==> src/rtl/pb_noc_link_pipe.sv <==
// Elastic pipeline for one inter-tile NoC link channel: a chain of 2-entry skid
// stages that registers valid, data and ready, plus saturating flit/stall counters.

module pb_noc_link_stage #(
    parameter int DataWidth = 64
) (
    input  logic                 clk,
    input  logic                 rst_n,
    input  logic                 in_valid,
    output logic                 in_ready,
    input  logic [DataWidth-1:0] in_data,
    output logic                 out_valid,
    input  logic                 out_ready,
    output logic [DataWidth-1:0] out_data
);
    // Encoding chosen so out_valid and in_ready are single state flop bits.
    typedef enum logic [1:0] {
        EMPTY = 2'b00,
        ONE   = 2'b01,
        FULL  = 2'b11
    } state_t;

    state_t               state, state_next;
    logic [DataWidth-1:0] head, skid;
    logic                 push, pop;

    assign push     = in_valid & in_ready;
    assign pop      = out_valid & out_ready;
    assign out_data = head;

    always_ff @(posedge clk or negedge rst_n) begin
        if (!rst_n) begin
            state <= EMPTY;
        end else begin
            state <= state_next;
        end
    end

    always_comb begin
        state_next = state;
        case (state)
            EMPTY: if (push) state_next = ONE;
            ONE: begin
                if (push && !pop) begin
                    state_next = FULL;
                end else if (pop && !push) begin
                    state_next = EMPTY;
                end
            end
            FULL:    if (pop) state_next = ONE;
            default: state_next = EMPTY;
        endcase
    end

    always_comb begin
        in_ready  = ~state[1];
        out_valid = state[0];
    end

    // head always shows the oldest flit; skid catches the one arriving during a stall.
    always_ff @(posedge clk or negedge rst_n) begin
        if (!rst_n) begin
            head <= '0;
            skid <= '0;
        end else if (push) begin
            if (state == EMPTY || (state == ONE && pop)) begin
                head <= in_data;
            end else if (state == ONE) begin
                skid <= in_data;
            end
        end else if (pop && state == FULL) begin
            head <= skid;
        end
    end
endmodule

module pb_noc_link_pipe #(
    parameter int DataWidth = 64,
    parameter int NumStages = 1,
    parameter int CntWidth  = 32
) (
    input  logic                 clk_i,
    input  logic                 rst_ni,
    input  logic                 clr_i,
    input  logic                 in_valid_i,
    output logic                 in_ready_o,
    input  logic [DataWidth-1:0] in_data_i,
    output logic                 out_valid_o,
    input  logic                 out_ready_i,
    output logic [DataWidth-1:0] out_data_o,
    output logic [CntWidth-1:0]  flit_cnt_o,
    output logic [CntWidth-1:0]  stall_cnt_o,
    output logic [(NumStages == 0 ? 1 : $clog2(2*NumStages+1))-1:0] occupancy_o
);
    localparam int OccWidth = (NumStages == 0) ? 1 : $clog2(2 * NumStages + 1);

    logic flit_evt, stall_evt;

    generate
        if (NumStages == 0) begin : g_pass
            assign out_valid_o = in_valid_i;
            assign out_data_o  = in_data_i;
            assign in_ready_o  = out_ready_i;
            assign occupancy_o = '0;
        end else begin : g_pipe
            logic [NumStages:0]   valid_chain;
            logic [NumStages:0]   ready_chain;
            logic [DataWidth-1:0] data_chain [NumStages+1];
            logic                 push, pop;
            logic [OccWidth-1:0]  occ;

            assign valid_chain[0]         = in_valid_i;
            assign data_chain[0]          = in_data_i;
            assign in_ready_o             = ready_chain[0];
            assign out_valid_o            = valid_chain[NumStages];
            assign out_data_o             = data_chain[NumStages];
            assign ready_chain[NumStages] = out_ready_i;

            for (genvar k = 0; k < NumStages; k++) begin : g_stage
                pb_noc_link_stage #(
                    .DataWidth(DataWidth)
                ) u_stage (
                    .clk      (clk_i),
                    .rst_n    (rst_ni),
                    .in_valid (valid_chain[k]),
                    .in_ready (ready_chain[k]),
                    .in_data  (data_chain[k]),
                    .out_valid(valid_chain[k+1]),
                    .out_ready(ready_chain[k+1]),
                    .out_data (data_chain[k+1])
                );
            end

            assign push = in_valid_i & in_ready_o;
            assign pop  = out_valid_o & out_ready_i;

            always_ff @(posedge clk_i or negedge rst_ni) begin
                if (!rst_ni) begin
                    occ <= '0;
                end else if (push && !pop) begin
                    occ <= occ + OccWidth'(1);
                end else if (pop && !push) begin
                    occ <= occ - OccWidth'(1);
                end
            end

            assign occupancy_o = occ;
        end
    endgenerate

    assign flit_evt  = out_valid_o & out_ready_i;
    assign stall_evt = out_valid_o & ~out_ready_i;

    // Clear has priority over a same-cycle event; both counters stick at all-ones.
    always_ff @(posedge clk_i or negedge rst_ni) begin
        if (!rst_ni) begin
            flit_cnt_o  <= '0;
            stall_cnt_o <= '0;
        end else if (clr_i) begin
            flit_cnt_o  <= '0;
            stall_cnt_o <= '0;
        end else begin
            if (flit_evt && flit_cnt_o != '1) begin
                flit_cnt_o <= flit_cnt_o + CntWidth'(1);
            end
            if (stall_evt && stall_cnt_o != '1) begin
                stall_cnt_o <= stall_cnt_o + CntWidth'(1);
            end
        end
    end
endmodule

==> config.mk <==
export PLATFORM = asap7
export DESIGN_NAME = pb_noc_link_pipe
export DESIGN_NICKNAME = d
export VERILOG_FILES = /design/src/rtl/pb_noc_link_pipe.sv
export SDC_FILE = /design/constraint.sdc
export NUM_CORES = 1
export LEC_CHECK = 0
export BUFFER_PORTS_ARGS = -buffer_cell BUFx2_ASAP7_75t_R
export CORE_MARGIN = 2
export CORE_UTILIZATION = 50
export CORNER = BC
export CTS_BUF_LIST = BUFx4_ASAP7_75t_R BUFx8_ASAP7_75t_R BUFx16f_ASAP7_75t_R
export DETAILED_ROUTE_END_ITERATION = 16
export PLACE_DENSITY = 0.73
export SLEW_MARGIN = 5
export SYNTH_ARGS = -nofsm -noshare
export SYNTH_HDL_FRONTEND = slang
export SYNTH_SLANG_ARGS = --single-unit
==> constraint.sdc <==
# times in ps, capacitances in fF
create_clock -name clk_i -period 350 [get_ports clk_i]
set_input_delay 105 -clock clk_i [delete_from_list [all_inputs] [get_ports clk_i]]
set_output_delay 105 -clock clk_i [all_outputs]
set_load 3 [all_outputs]
==> metrics.yaml, run 1 <==
outcome:
  outcome: "finished, final reports clean"
detailed_routing:
  ant_nets: 0
  via_per_inst: 7.09
  wire_per_inst_um: 2.17
  routed_wl_um: 3200
  vias: 10500
  dr.pass1.iters: 4
  drc: 0
  drtIter0Drc: 319
layout:
  layout-drive-gt1-share_pct: 27.3
  fin_cells: 1477
  diodes: 0
  multi_input_area_um2: 59.0
  n_fill_cell: 1534
  layout.nets: 1412
  stdcell_area_um2: 175
  seq_area_um2: 74.3
  area_growth_pct: 21.4
pwr:
  p_leak_nw: 79.8
  powerDensity_mw_per_mm2: 14200
  vdd_drop_max_mv: 5.58
cts:
  cts_buffer_depth: 2
  postCtsHoldBufs: 0
  cts_buffers: 17
  clock_latency_ps: 82
  htree_levels: 4
  cts_root_buffer: "BUFx4"
  clkSinkCount: 196
  postCtsSetupRepairBufs: 0
  cts_tree: "built"
  cts_resized: 0
  clk_pin_slew_ps: 13
placement:
  port_buffers: 200
  placed_cells: 1448
  gp_congestion: 0.557
  dp_hpwl_um: 2320
  dpl_cell_area_um2: 168
critical_path:
  crit_arrival_ps: 183
  cp_num_buf_inv: 2
  crit_fanout: 7
  critical_path.startpoint_type: "flip-flop"
  crit_type: "reg2out"
  cpPeakStageDelay_ps: 60
  crit_chain: "INVx1 -> BUFx2"
  crit_slowest_cell: "DFFASRHQNx1"
  critPathCaptureType: "output pin"
  cp.required_ps: 245
  crit_family: "flip-flops"
die:
  start_util_pct: 50.9
  die-width_um: 21.0
  core_um2: 283
  die_h_um: 21.0
  dieArea_um2: 439
  io_pins: 201
  fp-row-count: 62
sta:
  fmax_mhz: 3470
  period_share_pct: 82.3
  drv_slew: 0
  worst_slew_pin_slew_ps: 131
  rsz0062_at_grt: "false"
  hold_viol: 0
  whs_ps: 38.1
  final.setup.tns_ps: 0
  setup_viol: 0
  clock_skew_ps: 7.61
  slew_headroom_pct: 59.2
  finalCriticalPeriod_ps: 288
synthesis:
  async_reset_ff_share_pct: 100
  synth_fa_ha_area_share_pct: 0
  yosysMostFrequentCell: "DFFASRHQNx1"
  yosys.area.top_type_share_pct: 51.6
  synth.largest_area_cell: "DFFASRHQNx1"
  netlist_area_um2: 144
  synth_area_leaders: "DFFASRHQNx1 52%, OA211x2 6.6%, AOI21x1 5.8%"
  synth_comb_area_leader: "compound AO/OA/AOI/OAI gates"
  syn_area_per_cell_um2: 0.148
  synthSimpleGateAreaFrac_pct: 18.7
  syn_inst: 972
  synth-compound-area-share_pct: 21.5
  synth-seq-cells: 196
  ys_seq_area_share_pct: 51.6
  synth.distinct_cells: 28
  synthXorXnorAreaFrac_pct: 0.669
  synth_warnings: 1
  synthTopCellsByCount: "196 x DFFASRHQNx1, 143 x INVx1, 82 x AO21x1"
  ys.flop_type: "DFFASRHQNx1"
global_route:
  use_m2_pct: 20.2
  overflow: 0
  grt_pass1_wl_um: 4970
  m4_usage_pct: 3.40
  grt_max_degree: 89
  globalRoutem3Util_pct: 16.6
  grt_pass1_vias: 9349
  busiest_layer: "M2"
  grtUsageTotal_pct: 8.70
min_path:
  hp-class: "in2async"
job:
  drv_cap: 0
==> area by class of cell <==
class                   count  share of cell area, %
inverters                 143                   3.58
repair buffers            218                   9.56
clock inverters            11                  0.559
well taps                 124                   2.07
tie cells                 196                   4.91
clock buffers              18                   3.05
flip-flops and latches    196                   42.5
multi-input cells         571                   33.8
==> flip-flops by register name, summed over array words and instances, names as in the netlist <==
name and cells:
g_pipe.g_stage.u_stage.out_data 64, g_pipe.g_stage.u_stage.skid 64, flit_cnt_o 32, stall_cnt_o 32, g_pipe.g_stage.u_stage.state 2, occupancy_o 2
==> path summary, 6_finish.rpt <==
path | depth (start not counted) | end | start | slack, ps
worst min-delay path | 1 | g_pipe.g_stage[0].u_stage.skid[15] | rst_ni | 38
worst max-delay path | 2 | out_valid_o | g_pipe.g_stage[0].u_stage.state[0] | 62
worst min register to register | 1 | g_pipe.g_stage[0].u_stage.out_data[34] | g_pipe.g_stage[0].u_stage.out_data[34] | 39
min in group clk_i | 2 | g_pipe.g_stage[0].u_stage.skid[17] | in_data_i[17] | 39
worst max register to register | 5 | flit_cnt_o[14] | flit_cnt_o[0] | 72
max in group asynchronous | 2 | g_pipe.g_stage[0].u_stage.skid[21] | rst_ni | 215
==> through the flow <==
| stage | utilization (%) | power, mW | worst slack (ps) |
|---|---|---|---|
| CTS | 61.8 | 2.51 | 54.7 |
| detailed placement | 59.5 | 1.69 | 61.3 |
| global placement | 59.5 | 1.68 | 65.2 |
| floorplan | - | 1.49 | 107 |
| global route | 61.8 | 2.57 | 54.2 |
| finish | 61.8 | 2.49 | 61.8 |
==> cells by family after synthesis <==
family / after synthesis
simple gates: 289
compound gates: 276
buf+inv: 204
flops: 196
xor+xnor: 6
other cells: 1
==> power by group <==
part | leakage (nW) | internal, mW | switching [mW] | total [mW]
clock network | 6.10 | 0.473 | 0.350 | 0.823
logic | 51.7 | 0.294 | 0.357 | 0.651
registers | 22.0 | 0.889 | 0.126 | 1.01
total | 79.8 | 1.66 | 0.833 | 2.49
==> cell usage in the layout, fill, tap and decap left out, drive strengths merged <==
cell | synthesis | layout
OAI21 | 7 | 7
NOR3 | 6 | 6
AOI221 | 1 | 1
OA211 | 81 | 81
INV | 143 | 154
AOI21 | 71 | 71
BUF | 61 | 236
AND2 | 11 | 11
OA21 | 14 | 14
NOR2 | 79 | 79
TIEHI | 1 | 196
OR4 | 41 | 41
DFFASRHQN | 196 | 196
OR2 | 5 | 5
AO21 | 82 | 82
OR5 | 13 | 13
OR3 | 27 | 27
XNOR2 | 6 | 6
AOI211 | 18 | 18
AO31 | 1 | 1
AND5 | 4 | 4
AND4 | 4 | 4
NAND2 | 75 | 75
AND3 | 24 | 24
OA31 | 1 | 1
==> metal layers <==
layer	share of wire [%]	up-vias	wire, µm
M1	-	3842	-
M2	36	5818	1160
M3	47	680	1510
M4	12	131	399
M5	4.4	2	140
M6	0	0	0
M7	0	-	0
==> worst reg2reg max path, stage by stage (launching register included) <==
cell and delay [ps]:
DFFASRHQNx1 55, OR4x1 46, OR3x1 49, NOR3x1 58
OR5x1 33, OA211x2 20
Note: power is estimated with default switching activity, not from simulation.
==> run 2, diff against run 1 <==
==> constraint.sdc (replaced) <==
# times in ps, capacitances in fF
create_clock -name clk_i -period 280 [get_ports clk_i]
set_input_delay 84 -clock clk_i [delete_from_list [all_inputs] [get_ports clk_i]]
set_output_delay 84 -clock clk_i [all_outputs]
set_load 3 [all_outputs]
==> metrics.yaml, run 2 (same netlist as run 1, synthesis figures left out) <==
sta:
  whs_ps: 10.3  # -27.8 ps
  rsz0062_at_grt: "false"
  fmax_mhz: 3720
  final.setup.tns_ps: 0  # unchanged
  finalCriticalPeriod_ps: 269
  setup_viol: 0  # unchanged
  hold_viol: 0  # unchanged
  worst_slew_pin_slew_ps: 139  # +8.64 ps
  clock_skew_ps: 7.80  # +0.196 ps
  slew_headroom_pct: 56.5  # -2.7 points
  drv_slew: 0  # unchanged
  period_share_pct: 96.1
placement:
  dp_hpwl_um: 2470  # +6.3%
  port_buffers: 200  # unchanged
  gp_congestion: 0.557  # about the same
  placed_cells: 1467  # +1.3%
die:
  fp-row-count: 62  # unchanged
  dieArea_um2: 439  # unchanged
  die-width_um: 21.0  # unchanged
  die_h_um: 21.0  # unchanged
  start_util_pct: 50.9  # unchanged
  io_pins: 201  # unchanged
  core_um2: 283  # unchanged
cts:
  cts_buffer_depth: 2  # unchanged
  clock_latency_ps: 82  # about the same
  cts_resized: 0  # unchanged
  cts_root_buffer: "BUFx4"
  postCtsSetupRepairBufs: 0  # unchanged
  cts_tree: "built"
  htree_levels: 4  # unchanged
  clkSinkCount: 196  # unchanged
  postCtsHoldBufs: 0  # unchanged
  cts_buffers: 17  # unchanged
  clk_pin_slew_ps: 15  # +2 ps
critical_path:
  critPathCaptureType: "output pin"
  crit_type: "reg2out"
  crit_family: "flip-flops"
  cp.required_ps: 196  # -49 ps
  crit_arrival_ps: 185  # +2 ps
  crit_chain: "INVx1 -> BUFx2"
  crit_fanout: 7  # unchanged
  crit_slowest_cell: "DFFASRHQNx1"
  cpPeakStageDelay_ps: 59  # about the same
  critical_path.startpoint_type: "flip-flop"
  cp_num_buf_inv: 2  # unchanged
layout:
  diodes: 0  # unchanged
  layout-drive-gt1-share_pct: 28.4  # +1.2 points
  seq_area_um2: 74.3  # unchanged
  fin_cells: 1499  # +1.5%
  area_growth_pct: 23.5
  utilization_pct: 62.8  # +1.1 points
  n_fill_cell: 1546  # +0.78%
  multi_input_area_um2: 59.0  # unchanged
  final_cell_mix: "199 x BUFx2, 196 x DFFASRHQNx1, 196 x TIEHIx1"
  layout.nets: 1431  # +1.3%
  layout_commonest_cell: "BUFx2"
global_route:
  grt_pass1_wl_um: 5140  # +3.6%
  grt_pass1_vias: 9652  # +3.2%
  grtUsageTotal_pct: 9.03  # +0.33 points
  grt_max_degree: 65  # -27%
  overflow: 0  # unchanged
detailed_routing:
  routed_wl_um: 3300  # +3.0%
  wire_per_inst_um: 2.20  # +1.5%
  dr.pass1.iters: 4  # unchanged
  drtIter0Drc: 190  # -40%
  via_per_inst: 7.08  # -0.10%
  drc: 0  # unchanged
  ant_nets: 0  # unchanged
  vias: 10600  # +1.4%
pwr:
  powerDensity_mw_per_mm2: 18000  # +26%
  p_leak_nw: 82.3  # +3.1%
  vdd_drop_max_mv: 6.44  # +15%
min_path:
  hp-class: "in2async"
outcome:
  outcome: "finished, final reports clean"
job:
  drv_cap: 0  # unchanged
-- run 2: cell count changes in the layout (fill, tap and decap cells not counted) --
cell,before,now
BUFx6f,9,12
BUFx3,9,25
INVx5,4,5
BUFx4,3,2
INVx4,4,1
INVx3,3,2
INVx2,0,1
BUFx8,0,3
CKINVDCx5p33,0,3
-- run 2: cell type report --
type	instances	area share [%]
multi-input combinational	571	33.2
sequential	196	41.8
clock inverter	12	0.992
clock buffer	20	3.24
inverter	143	3.52
tap	124	2.03
timing repair buffer	237	10.4
tie	196	4.82
-- run 2: through the flow --
step / cell area, µm² / setup slack, ps / power [mW]
after floorplan: 152 / 39.8 / 1.86
after global placement: 170 / 27.6 / 2.11
after detailed placement: 170 / 25.6 / 2.12
after CTS: 178 / 9.89 / 3.21
after global routing: 178 / 4.87 / 3.29
final: 178 / 11.0 / 3.19
-- run 2: worst reg2reg max path: cells and delay by family (launching register included) --
family / cells / stage delay, ps
and+or+nand+nor: 4 / 169
DFF: 1 / 54
AOI/OAI and AO/OA: 1 / 28
-- run 2: per-layer routing --
layer	global-route usage (%)	routed length, µm	vias up	share of wire, %
M1	-	-	3883	-
M2	20.6	1170	5939	35
M3	17.9	1610	682	49
M4	3.53	400	114	12
M5	2.29	117	0	3.5
M6	0	0	0	0
M7	0	0	-	0
-- run 2: final timing paths --
| kind | startpoint | endpoint | slack (ps) | cells past startpoint |
|---|---|---|---|---|
| min in group clk_i | in_data_i[32] | g_pipe.g_stage[0].u_stage.skid[32] | 17 | 2 |
| max in group asynchronous | rst_ni | g_pipe.g_stage[0].u_stage.out_data[55] | 165 | 2 |
| worst min register to register | g_pipe.g_stage[0].u_stage.out_data[45] | g_pipe.g_stage[0].u_stage.out_data[45] | 39 | 1 |
| worst max-delay path | flit_cnt_o[8] | flit_cnt_o[8] | 11 | 2 |
| worst min-delay path | rst_ni | g_pipe.g_stage[0].u_stage.out_data[19] | 10 | 1 |
| worst max register to register | stall_cnt_o[4] | stall_cnt_o[26] | 19 | 5 |
-- run 2: power breakdown --
group	switching (mW)	internal (mW)
combinational	0.452	0.375
clock	0.461	0.636
sequential	0.157	1.11
total	1.07	2.12
==> run 3, diff against run 2 <==
--- a/config.mk
+++ b/config.mk
@@ -6,7 +6,7 @@
 export NUM_CORES = 1
 export LEC_CHECK = 0
 export BUFFER_PORTS_ARGS = -buffer_cell BUFx2_ASAP7_75t_R
-export CORE_MARGIN = 2
+export CORE_MARGIN = 1.2
 export CORE_UTILIZATION = 50
 export CORNER = BC
 export CTS_BUF_LIST = BUFx4_ASAP7_75t_R BUFx8_ASAP7_75t_R BUFx16f_ASAP7_75t_R
==> metrics.yaml, run 3 (same netlist as run 1, synthesis figures left out) <==
cts:
  clkSinkCount: 196  # unchanged
  clk_pin_slew_ps: 12  # -3 ps
  postCtsSetupRepairBufs: 0  # unchanged
  postCtsHoldBufs: 0  # unchanged
  cts_tree: "built"
  cts_root_buffer: "BUFx4"
  htree_levels: 4  # unchanged
  clock_latency_ps: 81  # about the same
  cts_resized: 0  # unchanged
  cts_buffers: 17  # unchanged
  cts_buffer_depth: 2  # unchanged
layout:
  layout-drive-gt1-share_pct: 28.1  # -0.31 points
  layout.nets: 1425  # -0.42%
  diodes: 0  # unchanged
  final_cell_mix: "199 x BUFx2, 196 x DFFASRHQNx1, 196 x TIEHIx1"
  area_growth_pct: 23.2
  layout_commonest_cell: "BUFx2"
  utilization_pct: 62.7  # -0.15 points
  fin_cells: 1493  # -0.40%
sta:
  period_share_pct: 95.3  # -0.73 points
  hold_viol: 0  # unchanged
  rsz0062_at_grt: "false"
  slew_headroom_pct: 63.4  # +6.9 points
  setup_viol: 0  # unchanged
  drv_slew: 0  # unchanged
  final.setup.tns_ps: 0  # unchanged
  fmax_mhz: 3750  # +0.77%
  worst_slew_pin_slew_ps: 117  # -22.2 ps
  finalCriticalPeriod_ps: 267  # -2.05 ps
  clock_skew_ps: 7.15  # -0.656 ps
  setup_ws_ps: 13.1  # +2.05 ps
  whs_ps: 14.3  # +4.05 ps
placement:
  dp_hpwl_um: 2230  # -9.5%
  pre_cts_ws_ps: 24.5  # -1.05 ps
  gp_congestion: 0.553  # -0.74%
  placed_cells: 1461  # -0.41%
  port_buffers: 200  # unchanged
detailed_routing:
  wire_per_inst_um: 2.06  # -6.4%
  drtIter0Drc: 310  # +63%
  dr.pass1.iters: 4  # unchanged
  ant_nets: 0  # unchanged
  vias: 10700  # +0.62%
  drc: 0  # unchanged
  routed_wl_um: 3070  # -6.8%
  via_per_inst: 7.16  # +1.0%
critical_path:
  r2r_start: "stall_cnt_o[1]"
  cpPeakStageDelay_ps: 59  # about the same
  crit_slowest_cell: "DFFASRHQNx1"
  worst_r2r_path_depth: 6  # +1
  rr_endpoint: "stall_cnt_o[16]"
  crit_arrival_ps: 183  # -2 ps
  crit_chain: "INVx1 -> BUFx2"
  cp.required_ps: 196  # about the same
  critical_path.startpoint_type: "flip-flop"
  crit_fanout: 7  # unchanged
  critPathCaptureType: "output pin"
  rrSetupSlack_ps: 19  # about the same
  crit_type: "reg2out"
global_route:
  grt_pass1_wl_um: 4870  # -5.3%
  grt_pass1_vias: 9721  # +0.71%
  grt_max_degree: 65  # unchanged
  grtUsageTotal_pct: 9.94  # +0.91 points
  overflow: 0  # unchanged
die:
  die-width_um: 19.4  # -7.6%
  die_h_um: 19.4  # -7.6%
  start_util_pct: 50.9  # unchanged
  fp-row-count: 62  # unchanged
  dieArea_um2: 375  # -15%
  io_pins: 201  # unchanged
  core_um2: 283  # unchanged
min_path:
  hp-class: "in2async"
pwr:
  p_leak_nw: 82.0  # -0.36%
  vdd_drop_max_mv: 8.56  # +33%
  powerDensity_mw_per_mm2: 17900  # -0.23%
outcome:
  outcome: "finished, final reports clean"
job:
  drv_cap: 0  # unchanged
[run 3: changes by cell type in the layout (fill, tap and decap cells not counted)]
cell | previous run | this run
BUFx3 | 25 | 16
BUFx6f | 12 | 15
BUFx4 | 2 | 3
BUFx8 | 3 | 2
INVx4 | 1 | 2
INVx5 | 5 | 4
[run 3: metrics by stage]
step	cell area (µm²)	total power, mW
3_5_place_dp	170	2.11
4_1_cts	177	3.19
2_1_floorplan	152	1.86
5_1_grt	177	3.27
6_report	177	3.18
3_3_place_gp	170	2.10
[run 3: metal layers]
layer  vias up  wire length [µm]  track usage (%)
M1        3871                 -                -
M2        5964              1120             23.3
M3         731              1490             19.9
M4         118               359             3.23
M5           0               104             2.54
M6           0                 0                0
M7           -                 0                0
[run 3: where the power goes]
part / internal (mW) / leakage [nW] / switching [mW]
Clock: 0.627 / 6.54 / 0.459
Sequential: 1.11 / 22.0 / 0.158
Combinational: 0.373 / 53.5 / 0.448
Total: 2.11 / 82.0 / 1.07
[run 3: area by class of cell]
class | instances | area, µm²
inverters | 143 | 6.25
tie cells | 196 | 8.57
clock inverters | 12 | 1.75
clock buffers | 20 | 5.69
fillers | 1548 | 106
flip-flops and latches | 196 | 74.3
repair buffers | 231 | 18.2
well taps | 124 | 3.62
multi-input cells | 571 | 59.0
[run 3: how the worst max path moves through the flow]
stage	depth (start not counted)	end	slack (ps)	startpoint
2_1_floorplan	7	stall_cnt_o[18]	40	stall_cnt_o[0]
3_3_place_gp	7	g_pipe.g_stage[0].u_stage.out_data[20]	28	out_ready_i
3_5_place_dp	7	g_pipe.g_stage[0].u_stage.out_data[21]	25	out_ready_i
4_1_cts	2	out_valid_o	12	g_pipe.g_stage[0].u_stage.state[0]
5_1_grt	2	out_valid_o	6	g_pipe.g_stage[0].u_stage.state[0]
6_report	2	out_valid_o	13	g_pipe.g_stage[0].u_stage.state[0]
[run 3: critical path: cells and delay by family (launching register included)]
family / cells / cell delay [ps]
DFF: 1 / 59
buffers and inverters: 2 / 43
